File: config.mk
export PLATFORM = ihp-sg13g2
export DESIGN_NAME = mc_control_fsm
export DESIGN_NICKNAME = d
export VERILOG_FILES = /design/src/rtl/mc_pkg.sv /design/src/rtl/mc_mem_wait_timer.sv /design/src/rtl/mc_control_fsm.sv
export SDC_FILE = /design/constraint.sdc
export NUM_CORES = 1
export LEC_CHECK = 0
export ABC_AREA = 1
export BUFFER_PORTS_ARGS = -buffer_cell sg13g2_buf_2
export CAP_MARGIN = 20
export CELL_PAD_IN_SITES_DETAIL_PLACEMENT = 1
export CELL_PAD_IN_SITES_GLOBAL_PLACEMENT = 2
export CORE_ASPECT_RATIO = 1.75
export CORE_MARGIN = 35
export CORE_UTILIZATION = 22
export DETAILED_ROUTE_END_ITERATION = 8
export HOLD_SLACK_MARGIN = 0.15
export PLACE_DENSITY = 0.9
export SYNTH_ARGS = -nofsm -noshare
export SYNTH_HDL_FRONTEND = slang
export SYNTH_SLANG_ARGS = --single-unit
File: constraint.sdc
create_clock -name clk_i -period 1.57 [get_ports clk_i]
set_input_delay 0.157 -clock clk_i [delete_from_list [all_inputs] [get_ports clk_i]]
set_output_delay 0.157 -clock clk_i [all_outputs]
set_load 0.01 [all_outputs]
File: src/rtl/mc_pkg.sv
// Shared definitions for the multicycle MIPS control unit: state encoding,
// opcodes, ALUOp codes, datapath mux encodings and fault codes.
package mc_pkg;

    typedef enum logic [3:0] {
        ST_IDLE,
        ST_FETCH,
        ST_DECODE,
        ST_MEM_ADR,
        ST_MEM_RD,
        ST_MEM_WB,
        ST_MEM_WR,
        ST_RTYPE_EX,
        ST_RTYPE_WB,
        ST_BRANCH,
        ST_IMM_EX,
        ST_IMM_WB,
        ST_JUMP,
        ST_JAL,
        ST_FAULT
    } state_e;

    localparam logic [5:0] OP_RTYPE = 6'h00;
    localparam logic [5:0] OP_J     = 6'h02;
    localparam logic [5:0] OP_JAL   = 6'h03;
    localparam logic [5:0] OP_BEQ   = 6'h04;
    localparam logic [5:0] OP_BNE   = 6'h05;
    localparam logic [5:0] OP_ADDI  = 6'h08;
    localparam logic [5:0] OP_SLTI  = 6'h0A;
    localparam logic [5:0] OP_ANDI  = 6'h0C;
    localparam logic [5:0] OP_ORI   = 6'h0D;
    localparam logic [5:0] OP_LW    = 6'h23;
    localparam logic [5:0] OP_SW    = 6'h2B;

    localparam logic [2:0] ALU_ADD   = 3'b000;
    localparam logic [2:0] ALU_SUB   = 3'b001;
    localparam logic [2:0] ALU_FUNCT = 3'b010;
    localparam logic [2:0] ALU_AND   = 3'b011;
    localparam logic [2:0] ALU_OR    = 3'b100;
    localparam logic [2:0] ALU_SLT   = 3'b101;

    localparam logic [1:0] PCSRC_ALU    = 2'b00;
    localparam logic [1:0] PCSRC_ALUOUT = 2'b01;
    localparam logic [1:0] PCSRC_JUMP   = 2'b10;

    localparam logic [1:0] SRCB_B       = 2'b00;
    localparam logic [1:0] SRCB_FOUR    = 2'b01;
    localparam logic [1:0] SRCB_IMM     = 2'b10;
    localparam logic [1:0] SRCB_IMM_SH2 = 2'b11;

    localparam logic [1:0] DST_RT = 2'b00;
    localparam logic [1:0] DST_RD = 2'b01;
    localparam logic [1:0] DST_RA = 2'b10;

    localparam logic [1:0] M2R_ALUOUT = 2'b00;
    localparam logic [1:0] M2R_MDR    = 2'b01;
    localparam logic [1:0] M2R_PC     = 2'b10;

    localparam logic [1:0] FAULT_NONE    = 2'b00;
    localparam logic [1:0] FAULT_ILLEGAL = 2'b01;
    localparam logic [1:0] FAULT_TIMEOUT = 2'b10;

    function automatic logic is_mem_state(input state_e s);
        return (s == ST_FETCH) || (s == ST_MEM_RD) || (s == ST_MEM_WR);
    endfunction

endpackage

File: src/rtl/mc_mem_wait_timer.sv
// Counts consecutive not-ready cycles of a memory access and flags a timeout
// once MAX_WAIT such cycles have already elapsed and memory is still not ready.
module mc_mem_wait_timer #(
    parameter int MAX_WAIT = 15,
    parameter int WAIT_W   = 4
) (
    input  logic clk_i,
    input  logic reset_ni,
    input  logic active_i,
    input  logic ready_i,
    output logic timeout_o
);

    logic [WAIT_W-1:0] cnt_q;
    logic [WAIT_W-1:0] cnt_d;
    logic              waiting;

    assign waiting   = active_i && !ready_i;
    assign timeout_o = waiting && (cnt_q == WAIT_W'(MAX_WAIT));

    // Every exit from a memory state happens on ready or timeout, so clearing
    // whenever we are not still waiting is the same as clearing on state change.
    always_comb begin
        cnt_d = '0;
        if (waiting && !timeout_o) begin
            cnt_d = cnt_q + 1'b1;
        end
    end

    always_ff @(posedge clk_i or negedge reset_ni) begin
        if (!reset_ni) begin
            cnt_q <= '0;
        end else begin
            cnt_q <= cnt_d;
        end
    end

endmodule

File: src/rtl/mc_control_fsm.sv
// Multicycle MIPS control FSM with memory wait/timeout handling and sticky faults.
// Optional PERF_CNT_EN adds retired-instruction and active-cycle counters.
module mc_control_fsm
    import mc_pkg::*;
#(
    parameter int OP_W     = 6,
    parameter int ALUOP_W  = 3,
    parameter int MAX_WAIT = 15,
    parameter int WAIT_W   = 4
) (
    input  logic               clk_i,
    input  logic               reset_ni,
    input  logic [OP_W-1:0]    op_i,
    input  logic               zero_i,
    input  logic               mem_ready_i,
    output logic               iord_o,
    output logic               mem_read_o,
    output logic               mem_write_o,
    output logic               ir_write_o,
    output logic               pc_write_o,
    output logic               pc_write_cond_o,
    output logic               branch_ne_o,
    output logic [1:0]         pc_source_o,
    output logic               alu_src_a_o,
    output logic [1:0]         alu_src_b_o,
    output logic               ext_zero_o,
    output logic [ALUOP_W-1:0] alu_op_o,
    output logic               reg_write_o,
    output logic [1:0]         reg_dst_o,
    output logic [1:0]         mem_to_reg_o,
    output logic               retire_o,
    output logic [1:0]         fault_o,
    output logic [31:0]        perf_instr_o,
    output logic [31:0]        perf_cycle_o
);

    state_e     state_q;
    state_e     state_d;
    logic [1:0] fault_q;
    logic [1:0] fault_d;
    logic       timeout;

    // The branch decision is resolved in the datapath from zero and branch_ne.
    logic       zero_unused;
    assign zero_unused = zero_i;

    mc_mem_wait_timer #(
        .MAX_WAIT (MAX_WAIT),
        .WAIT_W   (WAIT_W)
    ) u_wait_timer (
        .clk_i     (clk_i),
        .reset_ni  (reset_ni),
        .active_i  (is_mem_state(state_q)),
        .ready_i   (mem_ready_i),
        .timeout_o (timeout)
    );

    always_ff @(posedge clk_i or negedge reset_ni) begin
        if (!reset_ni) begin
            state_q <= ST_IDLE;
            fault_q <= FAULT_NONE;
        end else begin
            state_q <= state_d;
            fault_q <= fault_d;
        end
    end

    always_comb begin
        state_d         = state_q;
        fault_d         = fault_q;
        iord_o          = 1'b0;
        mem_read_o      = 1'b0;
        mem_write_o     = 1'b0;
        ir_write_o      = 1'b0;
        pc_write_o      = 1'b0;
        pc_write_cond_o = 1'b0;
        branch_ne_o     = 1'b0;
        pc_source_o     = PCSRC_ALU;
        alu_src_a_o     = 1'b0;
        alu_src_b_o     = SRCB_B;
        ext_zero_o      = 1'b0;
        alu_op_o        = ALUOP_W'(ALU_ADD);
        reg_write_o     = 1'b0;
        reg_dst_o       = DST_RT;
        mem_to_reg_o    = M2R_ALUOUT;
        retire_o        = 1'b0;

        case (state_q)
            ST_IDLE: begin
                state_d = ST_FETCH;
            end
            ST_FETCH: begin
                mem_read_o  = 1'b1;
                alu_src_b_o = SRCB_FOUR;
                ir_write_o  = mem_ready_i;
                pc_write_o  = mem_ready_i;
                if (mem_ready_i) begin
                    state_d = ST_DECODE;
                end else if (timeout) begin
                    state_d = ST_FAULT;
                    fault_d = FAULT_TIMEOUT;
                end
            end
            ST_DECODE: begin
                alu_src_b_o = SRCB_IMM_SH2;
                case (op_i)
                    OP_W'(OP_RTYPE): state_d = ST_RTYPE_EX;
                    OP_W'(OP_LW),
                    OP_W'(OP_SW):    state_d = ST_MEM_ADR;
                    OP_W'(OP_BEQ),
                    OP_W'(OP_BNE):   state_d = ST_BRANCH;
                    OP_W'(OP_ADDI),
                    OP_W'(OP_ANDI),
                    OP_W'(OP_ORI),
                    OP_W'(OP_SLTI):  state_d = ST_IMM_EX;
                    OP_W'(OP_J):     state_d = ST_JUMP;
                    OP_W'(OP_JAL):   state_d = ST_JAL;
                    default: begin
                        state_d = ST_FAULT;
                        fault_d = FAULT_ILLEGAL;
                    end
                endcase
            end
            ST_MEM_ADR: begin
                alu_src_a_o = 1'b1;
                alu_src_b_o = SRCB_IMM;
                state_d     = (op_i == OP_W'(OP_SW)) ? ST_MEM_WR : ST_MEM_RD;
            end
            ST_MEM_RD: begin
                mem_read_o = 1'b1;
                iord_o     = 1'b1;
                if (mem_ready_i) begin
                    state_d = ST_MEM_WB;
                end else if (timeout) begin
                    state_d = ST_FAULT;
                    fault_d = FAULT_TIMEOUT;
                end
            end
            ST_MEM_WB: begin
                reg_write_o  = 1'b1;
                reg_dst_o    = DST_RT;
                mem_to_reg_o = M2R_MDR;
                retire_o     = 1'b1;
                state_d      = ST_FETCH;
            end
            ST_MEM_WR: begin
                mem_write_o = 1'b1;
                iord_o      = 1'b1;
                if (mem_ready_i) begin
                    retire_o = 1'b1;
                    state_d  = ST_FETCH;
                end else if (timeout) begin
                    state_d = ST_FAULT;
                    fault_d = FAULT_TIMEOUT;
                end
            end
            ST_RTYPE_EX: begin
                alu_src_a_o = 1'b1;
                alu_src_b_o = SRCB_B;
                alu_op_o    = ALUOP_W'(ALU_FUNCT);
                state_d     = ST_RTYPE_WB;
            end
            ST_RTYPE_WB: begin
                reg_write_o  = 1'b1;
                reg_dst_o    = DST_RD;
                mem_to_reg_o = M2R_ALUOUT;
                retire_o     = 1'b1;
                state_d      = ST_FETCH;
            end
            ST_BRANCH: begin
                alu_src_a_o     = 1'b1;
                alu_src_b_o     = SRCB_B;
                alu_op_o        = ALUOP_W'(ALU_SUB);
                pc_write_cond_o = 1'b1;
                pc_source_o     = PCSRC_ALUOUT;
                branch_ne_o     = (op_i == OP_W'(OP_BNE));
                retire_o        = 1'b1;
                state_d         = ST_FETCH;
            end
            ST_IMM_EX: begin
                alu_src_a_o = 1'b1;
                alu_src_b_o = SRCB_IMM;
                case (op_i)
                    OP_W'(OP_ANDI): begin
                        alu_op_o   = ALUOP_W'(ALU_AND);
                        ext_zero_o = 1'b1;
                    end
                    OP_W'(OP_ORI): begin
                        alu_op_o   = ALUOP_W'(ALU_OR);
                        ext_zero_o = 1'b1;
                    end
                    OP_W'(OP_SLTI): alu_op_o = ALUOP_W'(ALU_SLT);
                    default:        alu_op_o = ALUOP_W'(ALU_ADD);
                endcase
                state_d = ST_IMM_WB;
            end
            ST_IMM_WB: begin
                reg_write_o  = 1'b1;
                reg_dst_o    = DST_RT;
                mem_to_reg_o = M2R_ALUOUT;
                retire_o     = 1'b1;
                state_d      = ST_FETCH;
            end
            ST_JUMP: begin
                pc_write_o  = 1'b1;
                pc_source_o = PCSRC_JUMP;
                retire_o    = 1'b1;
                state_d     = ST_FETCH;
            end
            ST_JAL: begin
                pc_write_o   = 1'b1;
                pc_source_o  = PCSRC_JUMP;
                reg_write_o  = 1'b1;
                reg_dst_o    = DST_RA;
                mem_to_reg_o = M2R_PC;
                retire_o     = 1'b1;
                state_d      = ST_FETCH;
            end
            ST_FAULT: begin
                state_d = ST_FAULT;
            end
            default: begin
                state_d = ST_IDLE;
            end
        endcase
    end

    assign fault_o = fault_q;

`ifdef PERF_CNT_EN
    logic [31:0] perf_instr_q;
    logic [31:0] perf_cycle_q;

    always_ff @(posedge clk_i or negedge reset_ni) begin
        if (!reset_ni) begin
            perf_instr_q <= '0;
            perf_cycle_q <= '0;
        end else begin
            if ((state_q != ST_IDLE) && (state_q != ST_FAULT)) begin
                perf_cycle_q <= perf_cycle_q + 32'd1;
            end
            if (retire_o) begin
                perf_instr_q <= perf_instr_q + 32'd1;
            end
        end
    end

    assign perf_instr_o = perf_instr_q;
    assign perf_cycle_o = perf_cycle_q;
`else
    assign perf_instr_o = '0;
    assign perf_cycle_o = '0;
`endif

endmodule

File: ihp-sg13g2_excerpts/config.mk
# Some lines of ihp-sg13g2/config.mk
# The design's config.mk overrides what is set with ?=.
export DONT_USE_CELLS += \
sg13g2_lgcp_1 \
sg13g2_sighold \
sg13g2_slgcp_1 \
sg13g2_dfrbp_2
export IO_PLACER_V ?= Metal2
export IO_PLACER_H ?= Metal3
export MIN_ROUTING_LAYER    ?= Metal2
export MAX_ROUTING_LAYER    ?= Metal5
File: ihp-sg13g2_excerpts/tech.lef
# Some lines of ihp-sg13g2/lef/sg13g2_tech.lef
LAYER Metal2
  TYPE ROUTING ;
  DIRECTION VERTICAL ;
  PITCH 0.48 ;
  WIDTH 0.20 ;
END Metal2
LAYER Metal3
  TYPE ROUTING ;
  DIRECTION HORIZONTAL ;
  PITCH 0.42 ;
  WIDTH 0.20 ;
END Metal3
LAYER Metal4
  TYPE ROUTING ;
  DIRECTION VERTICAL ;
  PITCH 0.48 ;
  WIDTH 0.20 ;
END Metal4
LAYER Metal5
  TYPE ROUTING ;
  DIRECTION HORIZONTAL ;
  PITCH 0.42 ;
  WIDTH 0.20 ;
END Metal5
# Some lines of ihp-sg13g2/lef/sg13g2_stdcell.lef
SITE CoreSite
  CLASS CORE ;
  SIZE 0.48 BY 3.78 ;
END CoreSite
File: ihp-sg13g2_excerpts/setRC.tcl
# Some lines of ihp-sg13g2/setRC.tcl
# kohm/um and pF/um, for estimates until the routed wires are extracted.
set_layer_rc -layer Metal2 -resistance 2.53519E-03 -capacitance 1.69121E-04
set_layer_rc -layer Metal3 -resistance 1.54329E-03 -capacitance 1.82832E-04
set_layer_rc -layer Metal4 -resistance 6.31424E-04 -capacitance 1.66454E-04
set_layer_rc -layer Metal5 -resistance 6.84051E-04 -capacitance 8.57431E-05
set_wire_rc -signal -resistance 2.07259E-03 -capacitance 1.73072E-04
set_wire_rc -clock -resistance 2.48603E-03 -capacitance 1.44812E-04
File: ihp-sg13g2_excerpts/cells.lib
/* An excerpt, not the whole library; the values are those that the flow read. It holds, for a
   selection of cell families, the type with the most instances after synthesis of the first run. It
   also covers part of the worst setup path after layout of the first run. Delay tables are given
   for some arcs of that path, cut to the rows and columns near its slews and loads. Further tables
   are examples, with their first few index points only. Other cells, attributes and tables are
   omitted. */
/* ihp-sg13g2/lib/sg13g2_stdcell_typ_1p20V_25C.lib */
library (sg13g2_stdcell_typ_1p20V_25C) {
  delay_model : table_lookup;
  capacitive_load_unit (1,pf);
  leakage_power_unit : "1pW";
  time_unit : "1ns";
  voltage_unit : "1V";
  input_threshold_pct_fall : 50;
  input_threshold_pct_rise : 50;
  nom_temperature : 25;
  nom_voltage : 1.2;
  output_threshold_pct_fall : 50;
  output_threshold_pct_rise : 50;
  slew_lower_threshold_pct_fall : 20;
  slew_lower_threshold_pct_rise : 20;
  slew_upper_threshold_pct_fall : 80;
  slew_upper_threshold_pct_rise : 80;
  operating_conditions (sg13g2_stdcell_typ_1p20V_25C) {
    process : 1;
    temperature : 25;
    voltage : 1.2;
  }
  lu_table_template (TIMING_DELAY_7x7ds1) {
    variable_1 : input_net_transition;
    variable_2 : total_output_net_capacitance;
  }
  power_lut_template (passive_POWER_7x1ds1) {
    variable_1 : input_transition_time;
  }
  cell (sg13g2_buf_1) {
    area : 7.2576;
    cell_leakage_power : 110.317;
    pin (X) {
      direction : "output";
      function : "A";
      max_capacitance : 0.3;
    }
    pin (A) {
      direction : "input";
      capacitance : 0.00226339;
      rise_capacitance : 0.00229273;
      fall_capacitance : 0.00223405;
    }
  }
  cell (sg13g2_buf_2) {
    area : 9.072;
    pin (X) {
      direction : "output";
      function : "A";
      max_capacitance : 0.6;
      timing () {
        related_pin : "A";
        timing_sense : positive_unate;
        timing_type : combinational;
        cell_rise (TIMING_DELAY_7x7ds1) {
          index_1 ("0.0186, 0.0966");
          index_2 ("0.001, 0.0468, 0.078");
          values ( \
            "0.0560683, 0.126202, 0.169967", \
            "0.0935084, 0.164723, 0.20844" \
          );
        }
      }
    }
    pin (A) {
      direction : "input";
      capacitance : 0.00261926;
      rise_capacitance : 0.002663;
      fall_capacitance : 0.00257552;
    }
  }
  cell (sg13g2_dfrbpq_1) {
    area : 48.9888;
    cell_leakage_power : 510.516;
    pin (Q) {
      direction : "output";
      function : "IQ";
      max_capacitance : 0.3;
      timing () {
        related_pin : "CLK";
        timing_sense : non_unate;
        timing_type : rising_edge;
        cell_rise (TIMING_DELAY_7x7ds1) {
          index_1 ("0.0186, 0.0966");
          index_2 ("0.0234, 0.039");
          values ( \
            "0.221556, 0.264872", \
            "0.259702, 0.303134" \
          );
        }
      }
    }
    pin (CLK) {
      direction : "input";
      capacitance : 0.00276968;
      rise_capacitance : 0.00296935;
      fall_capacitance : 0.00253673;
      internal_power () {
        rise_power (passive_POWER_7x1ds1) {
          index_1 ("0.0186, 0.0966, 0.174");
          values ( \
            "0.0110468, 0.0106605, 0.0106869" \
          );
        }
      }
    }
    pin (D) {
      direction : "input";
      capacitance : 0.00141962;
      rise_capacitance : 0.00140953;
      fall_capacitance : 0.00142972;
    }
    pin (RESET_B) {
      direction : "input";
      capacitance : 0.00508666;
      rise_capacitance : 0.00509659;
      fall_capacitance : 0.00507838;
    }
    ff (IQ,IQN) {
      clear : "RESET_B'";
      clocked_on : "CLK";
      next_state : "D";
    }
  }
  cell (sg13g2_inv_1) {
    area : 5.4432;
    cell_leakage_power : 63.0032;
    pin (Y) {
      direction : "output";
      function : "!(A)";
      max_capacitance : 0.3;
    }
    pin (A) {
      direction : "input";
      capacitance : 0.00286745;
      rise_capacitance : 0.0029192;
      fall_capacitance : 0.00281571;
    }
  }
  cell (sg13g2_inv_4) {
    area : 10.8864;
    pin (Y) {
      direction : "output";
      function : "!(A)";
      max_capacitance : 1.2;
      timing () {
        related_pin : "A";
        timing_sense : negative_unate;
        timing_type : combinational;
        cell_fall (TIMING_DELAY_7x7ds1) {
          index_1 ("0.0966, 0.174");
          index_2 ("0.001, 0.0936");
          values ( \
            "0.0319803, 0.117677", \
            "0.0399339, 0.151627" \
          );
        }
      }
    }
    pin (A) {
      direction : "input";
      capacitance : 0.0112211;
      rise_capacitance : 0.0114223;
      fall_capacitance : 0.0110198;
    }
  }
  cell (sg13g2_nand2_1) {
    area : 7.2576;
    cell_leakage_power : 81.2456;
    pin (Y) {
      direction : "output";
      function : "!(A*B)";
      max_capacitance : 0.3;
      timing () {
        related_pin : "A";
        timing_sense : negative_unate;
        timing_type : combinational;
        cell_fall (TIMING_DELAY_7x7ds1) {
          index_1 ("0.0186, 0.0966, 0.174");
          index_2 ("0.001, 0.0234, 0.039");
          values ( \
            "0.0301493, 0.124142, 0.187883", \
            "0.0529312, 0.165599, 0.230177", \
            "0.0657727, 0.201198, 0.27019" \
          );
        }
      }
    }
    pin (A) {
      direction : "input";
      capacitance : 0.00288593;
      rise_capacitance : 0.00292764;
      fall_capacitance : 0.00284422;
    }
    pin (B) {
      direction : "input";
      capacitance : 0.00297812;
      rise_capacitance : 0.00309603;
      fall_capacitance : 0.0028602;
    }
  }
  cell (sg13g2_nor2_1) {
    area : 7.2576;
    cell_leakage_power : 82.9235;
    pin (Y) {
      direction : "output";
      function : "!(A+B)";
      max_capacitance : 0.3;
    }
    pin (A) {
      direction : "input";
      capacitance : 0.00304068;
      rise_capacitance : 0.00301218;
      fall_capacitance : 0.00306918;
    }
    pin (B) {
      direction : "input";
      capacitance : 0.00291906;
      rise_capacitance : 0.00299277;
      fall_capacitance : 0.00284534;
    }
  }
  cell (sg13g2_nor2_2) {
    area : 10.8864;
    pin (Y) {
      direction : "output";
      function : "!(A+B)";
      max_capacitance : 0.3;
      timing () {
        related_pin : "A";
        timing_sense : negative_unate;
        timing_type : combinational;
        cell_rise (TIMING_DELAY_7x7ds1) {
          index_1 ("0.0186, 0.0966, 0.174");
          index_2 ("0.001, 0.0234");
          values ( \
            "0.0393946, 0.106203", \
            "0.0627281, 0.136898", \
            "0.0745904, 0.16073" \
          );
        }
      }
    }
    pin (A) {
      direction : "input";
      capacitance : 0.00580332;
      rise_capacitance : 0.0057576;
      fall_capacitance : 0.00584904;
    }
    pin (B) {
      direction : "input";
      capacitance : 0.00560432;
      rise_capacitance : 0.00575112;
      fall_capacitance : 0.00545751;
    }
  }
  cell (sg13g2_nor3_2) {
    area : 16.3296;
    pin (Y) {
      direction : "output";
      function : "!(A+B+C)";
      max_capacitance : 0.6;
      timing () {
        related_pin : "C";
        timing_sense : negative_unate;
        timing_type : combinational;
        cell_rise (TIMING_DELAY_7x7ds1) {
          index_1 ("0.0186, 0.0966");
          index_2 ("0.001, 0.0468, 0.078");
          values ( \
            "0.0462979, 0.253526, 0.390759", \
            "0.0695274, 0.282839, 0.420789" \
          );
        }
      }
    }
    pin (A) {
      direction : "input";
      capacitance : 0.00575969;
      rise_capacitance : 0.00569391;
      fall_capacitance : 0.00582547;
    }
    pin (B) {
      direction : "input";
      capacitance : 0.0057518;
      rise_capacitance : 0.00575015;
      fall_capacitance : 0.00575344;
    }
    pin (C) {
      direction : "input";
      capacitance : 0.00557185;
      rise_capacitance : 0.00574315;
      fall_capacitance : 0.00540054;
    }
  }
}
# The excerpt's cells in the synthesized netlist of the first run
[synth_cells_by_type]
columns = ["cell", "count", "total_area_um2"]
rows = [
  ["buf_1", 66, 479.0],
  ["nand2_1", 26, 188.7],
  ["inv_1", 23, 125.2],
  ["nor2_1", 22, 159.7],
  ["dfrbpq_1", 10, 489.9],
  ["nor2_2", 5, 54.4],
  ["inv_4", 2, 21.8],
  ["nor3_2", 1, 16.3],
  ["types not in the excerpt (12)", 58, 540.7],
  ["total", 213, 2075.7],
]

# Slew, load and delay along the final worst setup path of the first run
# Extracted parasitics: loads include the wires, and delays are computed at the effective capacitance, not at the whole load.
[layout_launch]
path_kind = "register to output"
launch_clock_arrival_ns = 0.1658
[layout_path_arcs]
columns = ["cell", "pins", "edges", "wire_delay_in_ns", "input_transition_ns", "fanout", "load_pF", "cell_delay_ns", "out_arrival_ns"]
rows = [
  ["dfrbpq_1", "CLK->Q", "rise->rise", 0.0000, 0.0367, 6, 0.0389, 0.2731, 0.4390],
  ["inv_4", "A->Y", "rise->fall", 0.0003, 0.1627, 4, 0.0242, 0.0656, 0.5049],
  ["nor2_1", "B->Y", "fall->rise", 0.0004, 0.0464, 2, 0.0082, 0.0873, 0.5926],
  ["inv_1", "A->Y", "rise->fall", 0.0000, 0.0928, 3, 0.0197, 0.1027, 0.6953],
  ["nor2_2", "A->Y", "fall->rise", 0.0001, 0.0828, 3, 0.0115, 0.0926, 0.7880],
  ["inv_1", "A->Y", "rise->fall", 0.0001, 0.0702, 3, 0.0137, 0.0722, 0.8603],
  ["nor3_2", "C->Y", "fall->rise", 0.0001, 0.0573, 2, 0.0074, 0.0874, 0.9478],
  ["nand2_1", "A->Y", "rise->fall", 0.0000, 0.0869, 2, 0.0090, 0.0895, 1.0373],
  ["nand2_1", "A->Y", "fall->rise", 0.0001, 0.0717, 1, 0.0041, 0.0478, 1.0853],
  ["buf_2", "A->X", "rise->rise", 0.0000, 0.0557, 1, 0.0153, 0.0958, 1.1811],
]
[layout_path_end]
arrival_ns = 1.1814
required_time_ns = 1.4130
setup_slack_ns = 0.2316

==> results of run 1 <==
-- cell usage after synthesis (all sizes together) --
master  number
nand3       12
a21o         2
nand2       32
tielo        1
o21ai        6
nor4         1
nand2b       3
buf         66
nor2        27
a21oi        4
nor3        11
dfrbpq      10
nor2b        5
inv         30
nand4        3
-- kinds of logic (layout without fill, tap and decap cells) --
family,after synthesis,count (layout)
and+or+nand+nor,94,94
buffers and inverters,96,66
other,1,64
AOI/OAI and AO/OA,12,12
DFF,10,10
-- flip-flops by register name (all words and copies together) (netlist names) --
| register | cells |
|---|---|
| fault_o | 2 |
| state_q | 4 |
| u_wait_timer.cnt_q | 4 |
-- layout make-up --
type	count	area, µm²
tie	64	464
clock buffer	3	43.5
multi-input combinational	106	916
sequential	10	490
inverter	30	183
fill	780	6710
timing repair buffer	33	298
-- worst max-delay path, delay by kind of cell (launching register included) --
kind	cells	cell delay, ps
flip-flops	1	270
buffers and inverters	4	340
AND/OR/NAND/NOR	5	410
-- power by group through the flow --
stage | Combinational [mW] | Clock, mW | Sequential, mW
3_3_place_gp | 0.664 | 0 | 0.506
2_1_floorplan | 0.435 | 0 | 0.493
3_5_place_dp | 0.666 | 0 | 0.508
5_1_grt | 0.756 | 0.134 | 0.510
6_report | 0.658 | 0.121 | 0.504
4_1_cts | 0.669 | 0.122 | 0.504
-- layer usage --
layer	part of all wire	global-route usage	vias to the layer above
Metal5	0	0	-
Metal3	0.46	0.0565	4
Metal1	-	-	606
Metal4	0.0019	0	0
Metal2	0.54	0.0851	477
-- stage by stage --
stage | util | hold WS (ps) | setup slack, ps
final | 0.263 | 164 | 232
after global routing | 0.263 | 162 | 107
after CTS | 0.263 | 163 | 206
after detailed placement | 0.258 | 279 | 395
after global placement | 0.258 | 270 | 409
after floorplan | - | 254 | 603
-- worst paths after layout --
| kind | endpoint | slack (ps) | depth (start not counted) |
|---|---|---|---|
| min reg2reg | u_wait_timer.cnt_q[0] | 290 | 1 |
| min in group clk_i | u_wait_timer.cnt_q[0] | 290 | 1 |
| max reg2reg | state_q[0] | 420 | 9 |
| max | alu_op_o[1] | 230 | 9 |
| max in group asynchronous | state_q[3] | 1130 | 2 |
| min | fault_o[0] | 160 | 1 |
==> results.json, run 1 <==
{
  "status": "complete, no violations",
  "root_buffer": "buf_4",
  "power_mw": 1.28,
  "syn_avg_cell_area_um2": 9.74,
  "gp_congestion": 0.548,
  "cts_tree": "done",
  "wirelength_mm": 7.39,
  "cts_resized": 0,
  "wl_per_cell_um": 30.0,
  "period_needed_ps": 1340,
  "crit_chain": "inv_4 -> nor2_1 -> inv_1 -> nor2_2 -> inv_1 -> nor3_2 -> nand2_1 -> nand2_1 -> buf_2",
  "worst_path_max_delay_cell": "dfrbpq_1",
  "grt_antenna_before_repair": 0,
  "slew_violations": 0,
  "power_frac_comb": 0.513,
  "synthToLayoutAreaGrowth_pct": 15.4,
  "powerDensity_nw_per_um2": 536,
  "portBuffers": 32,
  "cts_buffer_depth": 2,
  "dr_wl_metal4_um": 14,
  "p_int_mw": 0.752,
  "post-route-period-util": 0.852,
  "drt-metal2-wl_mm": 4.01,
  "layout-drive-gt1-share": 0.220,
  "tightest_slew_ps": 210,
  "die_w_um": 143,
  "synth_compound_area_frac": 0.0559,
  "initial_core_util": 0.228,
  "r2r_start": "state_q[0]",
  "rows": 33,
  "grt_max_degree": 9,
  "num_tap_cells": 0,
  "antenna_left": 0,
  "drt-pass1-iter-count": 2,
  "synth_xor_area_frac": 0,
  "clk_pin_slew_ps": 40,
  "dp_hpwl_mm": 6.91,
  "drv_cap": 0,
  "clock_latency_ps": 170,
  "yosys.area.top_type": "dfrbpq_1",
  "antennaDiodeCount": 0,
  "via_count": 1087,
  "place_area_um2": 2350,
  "placed_cells": 243,
  "yosys.area.top_type_share": 0.236,
  "core_region_area_um2": 9100,
  "yosys.area_share.simple": 0.385,
  "via_per_inst": 4.42,
  "grt_overflow": 0,
  "synthMuxAreaShare": 0,
  "cp-end-kind": "output pin",
  "worstSetupPathType": "flip-flop to output pin",
  "min-delay-path-class": "primary input to asynchronous set/reset pin",
  "p_sw_mw": 0.531,
  "post_cts.repair.setup_buffers": 0,
  "io_pins": 98,
  "fin_setup_tns_ps": 0,
  "yosysUniqueCellTypes": 20,
  "ctsHoldBuffers": 0,
  "grt_use_total": 0.0348,
  "cts_buffers": 3,
  "arrival_ps": 1180,
  "setup_violations": 0,
  "cp_data_required_time_ps": 1410,
  "power_leakage_nw": 394,
  "synth_comb_area_leader": "simple AND/OR/NAND/NOR gates",
  "seq_power_share": 0.393,
  "rsz0062_at_grt": "false",
  "route.metal3.wl_mm": 3.37,
  "crit_path_start_kind": "flip-flop",
  "grt_first_pass_wirelength_mm": 9.97,
  "slew_headroom": 0.916,
  "die_y_um": 198,
  "drc": 0,
  "drv_fanout": 0,
  "ys_seq_area_frac": 0.236,
  "layout_common_cells": "tielo (64), buf_2 (32), nand2_1 (26)",
  "grt_pass1_vias": 1210,
  "synth.cell_area_um2": 2080,
  "cts_max_level": 1,
  "swShare": 0.413,
  "fin_cells": 246,
  "yosys_warnings": 1,
  "fin_nets": 258,
  "drtIter0Drc": 23,
  "fin_area_um2": 2400,
  "slowest_delay_ps": 270,
  "fmax_ghz": 0.747,
  "vdd_drop_max_mv": 4.25,
  "p_clk_frac": 0.094,
  "ys_seq_elements": 10,
  "dieArea_um2": 28500,
  "layout_commonest_cell": "tielo",
  "synthCells": 213,
  "netlist_top_cells_area": "dfrbpq_1 (24%), buf_1 (23%), nand2_1 (9.1%), nor2_1 (7.7%), inv_1 (6.0%)",
  "cts_sinks": 10,
  "crit_start": "state_q[1]",
  "skew_ps": 0.199,
  "crit_fanout": 6,
  "hold_viol_final": 0
}
(Power assumes the default switching activity.)
==> inputs of run 2 (changes only) <==
- ABC_AREA: 1 -> unset
- CORE_ASPECT_RATIO: 1.75 -> 1.25
- CORE_UTILIZATION: 22 -> 23
- PLACE_DENSITY: 0.9 -> 0.89
==> run 2 against run 1 <==
Effect of this change:
- design area increased by 3.3%
- worst setup slack improved by 23 ps
- clock-buffer cell count is the same
- synthesized cell count decreased by 4.2%
- flip-flop and latch count stayed put
- combinational power rose by 7.8%
- sequential power up 3%
==> results.json, run 2 <==
{
  "root_buffer": "buf_4",
  "crit_fanout": 8,
  "p_sw_mw": 0.535,
  "ys_seq_area_frac": 0.226,
  "dp_slack_ps": 400,
  "skew_ps": 0.371,
  "period_needed_ps": 1320,
  "synthCells": 204,
  "fmax_ghz": 0.760,
  "cts_buffer_depth": 2,
  "cts_max_level": 1,
  "grt_max_degree": 9,
  "yosys_most_used_dff": "dfrbpq_1",
  "initial_core_util": 0.246,
  "seq_power_share": 0.383,
  "num_tap_cells": 0,
  "via_per_inst": 4.74,
  "yosys_warnings": 1,
  "grt_antenna_before_repair": 0,
  "clk_pin_slew_ps": 40,
  "die_w_um": 157,
  "post-route-period-util": 0.838,
  "layout_common_cells": "tielo (64), buf_2 (34), nor2_1 (19)",
  "antennaDiodeCount": 0,
  "power_frac_comb": 0.526,
  "synth.cell_area_um2": 2170,
  "die_y_um": 179,
  "grt_first_pass_wirelength_mm": 10.3,
  "syn_avg_cell_area_um2": 10.6,
  "antenna_left": 0,
  "fin_setup_tns_ps": 0,
  "wl_per_cell_um": 32.2,
  "synthToLayoutAreaGrowth_pct": 14.1,
  "fin_nets": 250,
  "cts_resized": 0,
  "crit_path_start_kind": "flip-flop",
  "tightest_slew_ps": 309,
  "power_leakage_nw": 378,
  "setup_violations": 0,
  "p_clk_frac": 0.091,
  "slew_headroom": 0.877,
  "clock_latency_ps": 160,
  "drv_fanout": 0,
  "drv_cap": 0,
  "cts_buffers": 3,
  "cp-end-kind": "output pin",
  "dp_hpwl_mm": 6.86,
  "min-delay-path-class": "primary input to asynchronous set/reset pin",
  "ys_seq_elements": 10,
  "dieArea_um2": 28000,
  "via_count": 1128,
  "power_mw": 1.35,
  "arrival_ps": 1160,
  "rrSetupSlack_ps": 400,
  "fillCellCount": 722,
  "hold_viol_final": 0,
  "yosysUniqueCellTypes": 30,
  "ctsHoldBuffers": 0,
  "layout-drive-gt1-share": 0.172,
  "layout_commonest_cell": "tielo",
  "placed_cells": 235,
  "powerDensity_nw_per_um2": 545,
  "portBuffers": 32,
  "worstSetupPathType": "flip-flop to output pin",
  "netlist_top_cells_area": "buf_1 (23%), dfrbpq_1 (23%), nor2_1 (6.4%), a21oi_1 (4.6%), o21ai_1 (4.6%)",
  "fin_cells": 238,
  "drc": 0,
  "core_region_area_um2": 8820,
  "rows": 27,
  "post_cts.repair.setup_buffers": 0,
  "synth_most_common_cell": "buf_1",
  "slew_violations": 0,
  "synthTopCellsByCount": "buf_1 (70), nor2_1 (19), inv_1 (12)",
  "status": "complete, no violations",
  "gp_congestion": 0.559,
  "swShare": 0.396,
  "setup_ws_ps": 254,
  "yosys.area.top_type_share": 0.234,
  "cts_tree": "done",
  "grt_pass1_vias": 1257,
  "cp_data_required_time_ps": 1410,
  "yosys.area.top_type": "buf_1",
  "cts_sinks": 10,
  "p_int_mw": 0.814,
  "drt-pass1-iter-count": 4,
  "grt_use_total": 0.0351,
  "rsz0062_at_grt": "false",
  "grt_overflow": 0,
  "vdd_drop_max_mv": 2.01,
  "wirelength_mm": 7.67,
  "drtIter0Drc": 39,
  "io_pins": 98
}
## run 2: kinds of logic (layout without fill, tap and decap cells)
group           after synthesis  after routing  synth area share
compound gates               35             35             0.166
xor+xnor                      4              4            0.0268
buf+inv                      84             55             0.282
flops                        10             10             0.226
mux                           1              1           0.00837
other cells                   1             64           0.00335
simple gates                 69             69             0.288
## run 2: worst paths after layout
kind	cells after the start	startpoint	end
min in group clk_i	4	op_i[4]	state_q[1]
worst min-delay path	1	reset_ni	fault_o[1]
worst max register to register	6	state_q[0]	state_q[3]
worst max-delay path	5	state_q[0]	alu_op_o[0]
worst min register to register	2	fault_o[0]	fault_o[0]
max in group asynchronous	2	reset_ni	state_q[0]
## run 2: area by class of cell
class | count | area [µm²] | share of cell area
Tie cell | 64 | 464 | 0.188
Multi-Input combinational cell | 109 | 1060 | 0.428
Clock buffer | 3 | 43.5 | 0.0176
Inverter | 12 | 65.3 | 0.0264
Timing Repair Buffer | 40 | 352 | 0.142
Sequential cell | 10 | 490 | 0.198
## run 2: layer usage
layer,GRT usage,vias up,wire [µm]
Metal5,0,-,0
Metal4,0,0,29
Metal3,0.0590,9,3640
Metal2,0.0840,499,4010
Metal1,-,620,-
## run 2: worst max-delay path: stages, from the launching register on
cell and delay (ps):
dfrbpq_1 240, buf_2 130, nor2b_1 160, nand4_1 220
o21ai_1 130, buf_2 110
## run 2: power groups by stage
| stage | combinational (mW) | sequential, mW | clock, mW |
|---|---|---|---|
| 2_1_floorplan | 0.522 | 0.488 | 0 |
| 3_3_place_gp | 0.699 | 0.520 | 0 |
| 3_5_place_dp | 0.710 | 0.522 | 0 |
| 4_1_cts | 0.715 | 0.519 | 0.127 |
| 5_1_grt | 0.797 | 0.527 | 0.136 |
| 6_report | 0.709 | 0.517 | 0.123 |
## run 2: metrics by stage
| step | area (µm²) | utilization | hold slack [ps] |
|---|---|---|---|
| floorplan | 2630 | - | 254 |
| global placement | 2430 | 0.276 | 286 |
| detailed placement | 2430 | 0.276 | 309 |
| CTS | 2470 | 0.281 | 167 |
| global route | 2470 | 0.281 | 165 |
| finish | 2470 | 0.281 | 170 |
==> inputs of run 3 (changes only) <==
- CORE_UTILIZATION: 23 -> 20
- PLACE_DENSITY: 0.89 -> 0.83
- clock period: 1.57 -> 1.1 ns (I/O delays scaled with it)
==> run 3 against run 2 <==
Effect of this change:
- first-iteration DRC count down 10%
- flip-flop and latch count unchanged
- clock skew about the same
- worst setup slack worse by 220 ps
- die area up 8.6%
==> results.json, run 3 (synthesis results as in run 2) <==
{
  "status": "complete, no violations",
  "fin_setup_tns_ps": 0,
  "via_per_inst": 4.72,
  "setup_violations": 0,
  "cp_top_family": "simple AND/OR/NAND/NOR gates",
  "fin_area_um2": 2690,
  "powerDensity_nw_per_um2": 797,
  "cp_common_cell": "buf_2",
  "rrSetupSlack_ps": 120,
  "drtIter0Drc": 35,
  "worst-path-stages": 5,
  "drt-metal2-wl_mm": 4.25,
  "dr_wl_metal4_um": 24,
  "whs_endpoint": "state_q[1]",
  "drv_fanout": 0,
  "hold_viol_final": 0,
  "layout_commonest_cell": "tielo",
  "swShare": 0.392,
  "regToRegEndpoint": "fault_o[1]",
  "layout_common_cells": "tielo (64), buf_2 (33), buf_1 (18)",
  "layout-drive-gt1-share": 0.240,
  "dp_hpwl_mm": 6.91,
  "drt-pass1-iter-count": 4,
  "min-delay-path-class": "primary input to flip-flop",
  "cts_sinks": 10,
  "fmax_ghz": 0.936,
  "dieArea_um2": 30400,
  "cts_buffer_depth": 2,
  "die_y_um": 186,
  "grt_antenna_before_repair": 0,
  "drv_cap": 0,
  "cts_buffers": 3,
  "grt_overflow": 0,
  "root_buffer": "buf_4",
  "num_tap_cells": 0,
  "p_int_mw": 1.30,
  "place_area_um2": 2470,
  "crit_fanout": 4,
  "io_pins": 98,
  "period_needed_ps": 1070,
  "power_leakage_nw": 469,
  "clock_latency_ps": 170,
  "wl_per_cell_um": 31.6,
  "vdd_drop_max_mv": 6.54,
  "tightest_slew_ps": 218,
  "post-route-period-util": 0.972,
  "p_clk_frac": 0.083,
  "skew_ps": 0.736,
  "drc": 0,
  "power_frac_comb": 0.567,
  "rsz0062_at_grt": "true",
  "fin_nets": 266,
  "crit_path_start_kind": "flip-flop",
  "gp_congestion": 0.569,
  "cts_max_level": 1,
  "seq_power_share": 0.350,
  "worst_path_max_delay_cell": "dfrbpq_2",
  "arrival_ps": 960,
  "die_w_um": 163,
  "initial_core_util": 0.206,
  "clk_pin_slew_ps": 40,
  "portBuffers": 32,
  "cp-end-kind": "output pin",
  "synthToLayoutAreaGrowth_pct": 23.9,
  "worstSetupPathType": "flip-flop to output pin",
  "grt_max_degree": 9,
  "p_sw_mw": 0.840,
  "slowest_delay_ps": 210,
  "route.metal3.wl_mm": 3.76,
  "rows": 30,
  "antennaDiodeCount": 0,
  "r2r_start": "state_q[1]",
  "via_count": 1200,
  "crit_chain": "nor2b_2 -> nand4_1 -> buf_2 -> nor2_2 -> buf_2",
  "cts_tree": "done",
  "setup_ws_ps": 31.3,
  "slew_headroom": 0.913,
  "dp_slack_ps": 37.7,
  "cp_data_required_time_ps": 990,
  "wirelength_mm": 8.03,
  "slew_violations": 0,
  "antenna_left": 0,
  "grt_pass1_vias": 1296,
  "min_from": "op_i[4]",
  "grt_first_pass_wirelength_mm": 10.7,
  "path_buf_inv": 2,
  "grt_use_total": 0.0335,
  "core_region_area_um2": 10500,
  "worstRegToRegCells": 5,
  "holdPathStages": 4
}
-- run 3: cell count changes in the layout (fill, tap and decap cells not counted), moves of 4 or more --
cell | before | now
buf_1 | 6 | 18
dfrbpq_1 | 10 | 6
dfrbpq_2 | 0 | 4
nor2_1 | 19 | 14
nor2_2 | 1 | 6
-- run 3: final cells by class --
class | instances | area [µm²]
timing repair buffer | 56 | 513
multi-input combinational | 109 | 1100
sequential | 10 | 497
tie | 64 | 464
inverter | 12 | 70.8
clock buffer | 3 | 43.5
fill | 853 | 7820
-- run 3: per-layer routing --
layer / vias up / part of all wire / GRT usage
Metal5: - / 0 / 0
Metal4: 0 / 0.0030 / 0
Metal3: 5 / 0.47 / 0.0558
Metal2: 545 / 0.53 / 0.0807
Metal1: 650 / - / -
-- run 3: power by group through the flow --
| stage | logic, mW | registers, mW | clock network, mW |
|---|---|---|---|
| finish | 1.21 | 0.749 | 0.178 |
| detailed placement | 1.05 | 0.736 | 0 |
| CTS | 1.11 | 0.743 | 0.183 |
| global placement | 1.05 | 0.733 | 0 |
| floorplan | 0.746 | 0.697 | 0 |
| global route | 1.35 | 0.759 | 0.197 |
-- run 3: worst max path at each step --
stage / from / endpoint / slack [ps]
after floorplan: state_q[3] / reg_dst_o[1] / 160
after global placement: state_q[1] / alu_op_o[0] / 40
after detailed placement: state_q[1] / fault_o[1] / 40
after CTS: state_q[3] / ext_zero_o / 4
after global routing: state_q[3] / alu_op_o[2] / -20
final: state_q[3] / alu_op_o[2] / 30
-- run 3: worst register-to-register path: cells and delay by family (launching register included) --
kind                   cells  stage delay [ps]
AOI/OAI and AO/OA          1              150
DFF                        1              220
buffers and inverters      1              100
and+or+nand+nor            3              400
-- run 3: through the flow --
step	utilization	power [mW]	instances	hold slack [ps]
floorplan	-	1.44	267	207
global placement	0.235	1.78	241	283
detailed placement	0.235	1.79	241	294
CTS	0.247	2.04	250	226
global route	0.256	2.30	254	246
finish	0.256	2.14	254	229
-- run 3: what timing repair did --
action | in CTS | in global routing
setup buffers | 5 | 4
hold buffers | 1 | 0
gates resized for setup | 11 | 15
endpoints found under the setup margin | 14 | 14
pin swaps | 1 | 5
endpoints found under the hold margin | 2 | 0
